File: config.mk
export PLATFORM = asap7
export DESIGN_NAME = systolic_batch_scheduler
export DESIGN_NICKNAME = d
export VERILOG_FILES = /design/src/rtl/systolic_batch_scheduler.sv
export SDC_FILE = /design/constraint.sdc
export NUM_CORES = 2
export LEC_CHECK = 0
export ABC_CLOCK_PERIOD_IN_PS = 1650
export BUFFER_PORTS_ARGS = -buffer_cell BUFx2_ASAP7_75t_R
export CAP_MARGIN = 20
export CORE_UTILIZATION = 55
export CORNER = WC
export CTS_CLUSTER_DIAMETER = 30
export DETAILED_ROUTE_END_ITERATION = 16
export GPL_TIMING_DRIVEN = 0
export PLACE_DENSITY = 0.78
export SLEW_MARGIN = 20
export SYNTH_ARGS = -nofsm -noshare
export SYNTH_HDL_FRONTEND = slang
export SYNTH_SLANG_ARGS = --single-unit
File: constraint.sdc
# times in ps, capacitances in fF
create_clock -name clk -period 1650 [get_ports clk]
set_input_delay 82.5 -clock clk [delete_from_list [all_inputs] [get_ports clk]]
set_output_delay 82.5 -clock clk [all_outputs]
set_load 3 [all_outputs]
File: src/rtl/systolic_batch_scheduler.sv
// Batch scheduler in front of systolic_array: packs tagged dot-product jobs into unit slots,
// launches the batch once, waits for the active units, then drains results in slot order.
module systolic_batch_scheduler #(
  parameter int unsigned WIDTH         = 16,
  parameter int unsigned MAX_LENGTH    = 64,
  parameter int unsigned NUM_UNITS     = 64,
  parameter int unsigned ID_WIDTH      = 8,
  parameter int unsigned BATCH_TIMEOUT = 32,
  parameter int unsigned WAIT_LIMIT    = 4096
) (
  input  logic                                    clk,
  input  logic                                    reset,
  input  logic                                    job_valid,
  output logic                                    job_ready,
  input  logic [$clog2(MAX_LENGTH)-1:0]           job_length,
  input  logic [ID_WIDTH-1:0]                     job_id,
  input  logic                                    flush,
  output logic                                    arr_start,
  output logic [NUM_UNITS-1:0]                    arr_active_units,
  output logic [NUM_UNITS*$clog2(MAX_LENGTH)-1:0] arr_length_array,
  input  logic [NUM_UNITS*WIDTH-1:0]              arr_result_array,
  input  logic [NUM_UNITS-1:0]                    arr_done_array,
  output logic                                    res_valid,
  input  logic                                    res_ready,
  output logic [ID_WIDTH-1:0]                     res_id,
  output logic [$clog2(NUM_UNITS)-1:0]            res_unit,
  output logic [WIDTH-1:0]                        res_data,
  output logic                                    res_err,
  output logic                                    busy,
  output logic                                    timeout_err
);

  localparam int unsigned LenW  = $clog2(MAX_LENGTH);
  localparam int unsigned UnitW = $clog2(NUM_UNITS);
  localparam int unsigned CntW  = $clog2(NUM_UNITS + 1);
  localparam int unsigned TimW  = $clog2(BATCH_TIMEOUT + 1);
  localparam int unsigned WaitW = $clog2(WAIT_LIMIT + 1);

  localparam logic [CntW-1:0]  FullCnt    = CntW'(NUM_UNITS);
  localparam logic [TimW-1:0]  TimeoutCnt = TimW'(BATCH_TIMEOUT);
  localparam logic [WaitW-1:0] WaitMax    = WaitW'(WAIT_LIMIT);

  typedef enum logic [2:0] {StIdle, StCollect, StLaunch, StWait, StDrain} state_e;

  state_e                    state_q, state_d;
  logic [CntW-1:0]           count_q, count_d;
  logic [NUM_UNITS-1:0]      mask_q, mask_d;
  logic [NUM_UNITS*LenW-1:0] len_q, len_d;
  logic [NUM_UNITS*ID_WIDTH-1:0] id_q, id_d;
  logic [NUM_UNITS*WIDTH-1:0] res_q, res_d;
  logic [TimW-1:0]           timer_q, timer_d;
  logic [WaitW-1:0]          wait_q, wait_d;
  logic [UnitW-1:0]          slot_q, slot_d;
  logic                      start_q, start_d;
  logic                      err_q, err_d;
  logic                      tmo_q, tmo_d;
  logic                      accept;

  assign job_ready = ((state_q == StIdle) || (state_q == StCollect)) && (count_q != FullCnt);
  assign accept    = job_valid & job_ready;

  always_comb begin
    state_d = state_q;
    count_d = count_q;
    mask_d  = mask_q;
    len_d   = len_q;
    id_d    = id_q;
    res_d   = res_q;
    timer_d = timer_q;
    wait_d  = wait_q;
    slot_d  = slot_q;
    start_d = 1'b0;
    err_d   = err_q;
    tmo_d   = tmo_q;

    if (accept) begin
      id_d[count_q[UnitW-1:0]*ID_WIDTH +: ID_WIDTH] = job_id;
      len_d[count_q[UnitW-1:0]*LenW +: LenW]        = job_length;
      mask_d[count_q[UnitW-1:0]]                    = (job_length != '0);
      count_d                                       = count_q + CntW'(1);
    end

    unique case (state_q)
      StIdle: begin
        if (accept) begin
          state_d = StCollect;
          timer_d = '0;
        end
      end
      StCollect: begin
        timer_d = accept ? '0 : timer_q + TimW'(1);
        // Evaluated on post-accept values so a job arriving with flush joins this batch.
        if ((count_d == FullCnt) || flush || (timer_d == TimeoutCnt)) begin
          state_d = StLaunch;
          start_d = (mask_d != '0);
        end
      end
      StLaunch: begin
        state_d = StWait;
        wait_d  = '0;
      end
      StWait: begin
        if ((arr_done_array & mask_q) == mask_q) begin
          state_d = StDrain;
          slot_d  = '0;
          err_d   = 1'b0;
          for (int unsigned k = 0; k < NUM_UNITS; k++) begin
            res_d[k*WIDTH +: WIDTH] = mask_q[k] ? arr_result_array[k*WIDTH +: WIDTH] : '0;
          end
        end else begin
          wait_d = wait_q + WaitW'(1);
          if (wait_d == WaitMax) begin
            state_d = StDrain;
            slot_d  = '0;
            err_d   = 1'b1;
            tmo_d   = 1'b1;
            res_d   = '0;
          end
        end
      end
      StDrain: begin
        if (res_ready) begin
          if (CntW'(slot_q) == count_q - CntW'(1)) begin
            state_d = StIdle;
            count_d = '0;
            mask_d  = '0;
            len_d   = '0;
            id_d    = '0;
            res_d   = '0;
            slot_d  = '0;
            err_d   = 1'b0;
          end else begin
            slot_d = slot_q + UnitW'(1);
          end
        end
      end
      default: state_d = StIdle;
    endcase
  end

  always_ff @(posedge clk) begin
    if (reset) begin
      state_q <= StIdle;
      count_q <= '0;
      mask_q  <= '0;
      len_q   <= '0;
      id_q    <= '0;
      res_q   <= '0;
      timer_q <= '0;
      wait_q  <= '0;
      slot_q  <= '0;
      start_q <= 1'b0;
      err_q   <= 1'b0;
      tmo_q   <= 1'b0;
    end else begin
      state_q <= state_d;
      count_q <= count_d;
      mask_q  <= mask_d;
      len_q   <= len_d;
      id_q    <= id_d;
      res_q   <= res_d;
      timer_q <= timer_d;
      wait_q  <= wait_d;
      slot_q  <= slot_d;
      start_q <= start_d;
      err_q   <= err_d;
      tmo_q   <= tmo_d;
    end
  end

  assign arr_start        = start_q;
  assign arr_active_units = mask_q;
  assign arr_length_array = len_q;
  assign res_valid        = (state_q == StDrain);
  assign res_id           = id_q[slot_q*ID_WIDTH +: ID_WIDTH];
  assign res_unit         = slot_q;
  assign res_data         = res_q[slot_q*WIDTH +: WIDTH];
  assign res_err          = err_q;
  assign busy             = (state_q != StIdle);
  assign timeout_err      = tmo_q;

endmodule

==> impl_metrics.env <==
export IMPL_setup_tns_ps=0
export IMPL_syn_inst=13541
export IMPL_grt_pass1_vias=134851
export IMPL_critPathBufInv=6
export IMPL_p_leak_uw=29.7
export IMPL_path_cells="BUFx2 > BUFx2 > BUFx2 > BUFx2 > BUFx2 > OAI21x1 > AND3x1 > OR3x1 > AND3x1 > AO31x2 > BUFx2"
export IMPL_period_share_pct=66.9
export IMPL_ant_nets=0
export IMPL_cts_buffers=112
export IMPL_first_pass_iters=6
export IMPL_clk_latency_ps=161
export IMPL_hpwlAfterDp_um=66300
export IMPL_clk_path_buf_depth=3
export IMPL_grt_pass1_wl_um=110000
export IMPL_cts_root_buffer="BUFx16f"
export IMPL_synthArstFlopShare_pct=0
export IMPL_maxSlewViolCount=0
export IMPL_postCtsSetupRepairBufs=0
export IMPL_antennaDiodeCount=0
export IMPL_finalSetupViolCount=0
export IMPL_ios=1591
export IMPL_cp_arrival_ps=1021
export IMPL_r2r_start="arr_active_units[62]"
export IMPL_ys_ff_latch=2022
export IMPL_netlist_area_um2=1590
export IMPL_critPathLaunch="res_unit[1]"
export IMPL_cts_resized=0
export IMPL_rsz0062_at_grt="no"
export IMPL_grt_use_total_pct=31.9
export IMPL_crit_type="reg -> out"
export IMPL_critPathLaunchType="register"
export IMPL_critPathRequiredTime_ps=1568
export IMPL_fin_worst_skew_ps=20.3
export IMPL_cts_tree="built"
export IMPL_cp_top_family="buffers and inverters"
export IMPL_final_nets=18220
export IMPL_yosys_area_top_type="DFFHQNx1"
export IMPL_row_count=198
export IMPL_synthFlopType="DFFHQNx1"
export IMPL_path_common_cell="BUFx2"
export IMPL_die_area_um2=3100
export IMPL_io_buffers=1587
export IMPL_syn_num_nets=14648
export IMPL_vdd_drop_max_mv=1.40
export IMPL_slowest_delay_ps=114
export IMPL_tightest_slew_ps=277
export IMPL_dieWidth_um=55.7
export IMPL_yosysTopAreaCellShare_pct=37.2
export IMPL_yosysWarnings=1
export IMPL_min_period_ps=1103
export IMPL_overflow=0
export IMPL_drv_cap=0
export IMPL_finalHoldViolations=0
export IMPL_cts_max_level=3
export IMPL_avgSynthCellArea_um2=0.117
export IMPL_yosys_top_cells_area="DFFHQNx1, OA211x2, BUFx2"
export IMPL_power_uw=3190
export IMPL_synth_cell_type_count=43
export IMPL_dpl_cell_count=15729
export IMPL_grt_max_degree=25
export IMPL_drive_gt1_share_pct=47.6
export IMPL_start_util_pct=55.3
export IMPL_fillCellCount=14385
export IMPL_power_density_nw_per_um2=1660
export IMPL_drt_initial_drc_count=6378
export IMPL_syn_to_final_growth_pct=21.1
export IMPL_worst_slack_ps=547
export IMPL_min_delay_start="arr_result_array[233]"
export IMPL_core_um2=2870
export IMPL_slew_headroom_pct=13.4
export IMPL_slowest_stage="DFFHQNx1"
export IMPL_wl_um=87600
export IMPL_ys_seq_area_share_pct=37.2
export IMPL_r2r_slack_ps=625
export IMPL_drcViolationCount=0
export IMPL_status="finished, final reports clean"
export IMPL_clock_sinks=2022
export IMPL_die_h_um=55.7
export IMPL_clk_pin_slew_worst_paths_ps=25
export IMPL_hold_path_class="in -> reg"
export IMPL_wl_per_cell_um=4.92
export IMPL_fin_cells=17799
export IMPL_hold_buffers=1859
export IMPL_dr_total_vias=171070
export IMPL_gp_congestion=0.782
export IMPL_hold_ws_ps=11.2
export IMPL_dp_slack_ps=679
export IMPL_critPathMaxFanout=10
export IMPL_vias_per_cell=9.61
export IMPL_endpoint_kind="output port"
export IMPL_fmax_ghz=0.906
## path summary, 6_finish.rpt
| path | end | depth (start not counted) |
|---|---|---|
| worst max-delay path | res_data[15] | 11 |
| worst min-delay path | res_q[233] | 4 |
| worst max register to register | res_q[507] | 12 |
| worst min register to register | timeout_err | 1 |
## Yosys cell counts (7+ instances only)
cell / instances
NAND2x1: 1055
OR3x1: 455
DFFHQNx1: 2022
OAI21x1: 103
OA21x2: 148
AO21x1: 1384
OAI22x1: 34
XNOR2x2: 19
AO32x1: 29
NOR3x1: 7
AND5x1: 14
BUFx3: 87
AND3x1: 1507
AO31x2: 7
OR5x1: 7
OR4x1: 36
AND2x2: 404
NOR2x1: 1158
AOI22x1: 10
BUFx6f: 12
BUFx2: 1910
AOI21x1: 24
AO22x1: 13
AND4x1: 51
AO21x2: 360
OA211x2: 1423
OR2x2: 121
INVx1: 1107
## cell type report
| type | count | area [µm²] | area share [%] |
|---|---|---|---|
| Buffer | 2015 | 150 | 7.79 |
| Clock buffer | 176 | 61.9 | 3.22 |
| Timing Repair Buffer | 3458 | 253 | 13.2 |
| Multi-Input combinational cell | 8397 | 798 | 41.5 |
| Inverter | 1107 | 48.4 | 2.52 |
| Sequential cell | 2022 | 590 | 30.7 |
| Tap cell | 596 | 17.4 | 0.905 |
| Clock inverter | 28 | 3.24 | 0.168 |
## logic make-up (layout without fill, tap and decap cells)
group / count (synthesis) / in the layout / share of synthesized area [%]
compound gates: 3548 / 3548 / 23.3
xor+xnor: 25 / 25 / 0.253
fa+ha+maj: 1 / 1 / 0.00827
buf+inv: 3122 / 6784 / 12.5
flops: 2022 / 2022 / 37.2
simple gates: 4823 / 4823 / 26.8
## cells in the final DEF (no fill, tap or decap), types with 24 or more instances in the layout
master    count
OR3x1       455
OAI21x1     103
AND3x1     1507
BUFx3        87
AO21x2      360
OR4x1        36
AOI21x1      24
INVx1      1107
AND2x2      404
NOR2x1     1158
AO21x1     1384
BUFx2      5370
OA211x2    1423
DFFHQNx1   2022
OR2x2       121
AO32x1       29
BUFx24      125
NAND2x1    1055
OAI22x1      34
OA21x2      148
AND4x1       51
## where the power goes
part	switching [µW]	total, µW	internal [µW]
combinational	566	911	322
sequential	5.54	1170	1160
clock	446	1110	667
## flip-flops by register name, summed over array words and instances (netlist names)
| name | count |
|---|---|
| res_q | 1024 |
| id_q | 512 |
| arr_length_array | 384 |
| arr_active_units | 64 |
| wait_q | 13 |
| count_q | 7 |
| res_unit | 6 |
| timer_q | 6 |
| state_q | 3 |
| arr_start | 1 |
| res_err | 1 |
| timeout_err | 1 |
## tightest hold or removal path, cell delays in order
cell and delay [ps]:
BUFx2 23, BUFx2 32, AND3x1 26, AO21x2 30
## stage by stage
| step | util [%] | cell area, µm² |
|---|---|---|
| after global routing | 67.0 | 1920 |
| after floorplan | - | 1590 |
| final | 67.0 | 1920 |
| after CTS | 67.0 | 1920 |
| after global placement | 60.0 | 1720 |
| after detailed placement | 60.0 | 1720 |
## metal layers
| metal | global-route usage (%) | part of all wire (%) | wire, µm |
|---|---|---|---|
| M2 | 57.8 | 22 | 19400 |
| M3 | 58.5 | 41 | 36200 |
| M4 | 24.0 | 25 | 21500 |
| M5 | 18.5 | 11 | 9380 |
| M6 | 0.0808 | 0.97 | 846 |
| M7 | 0.339 | 0.19 | 170 |
Power figures use the tool's default switching activity.
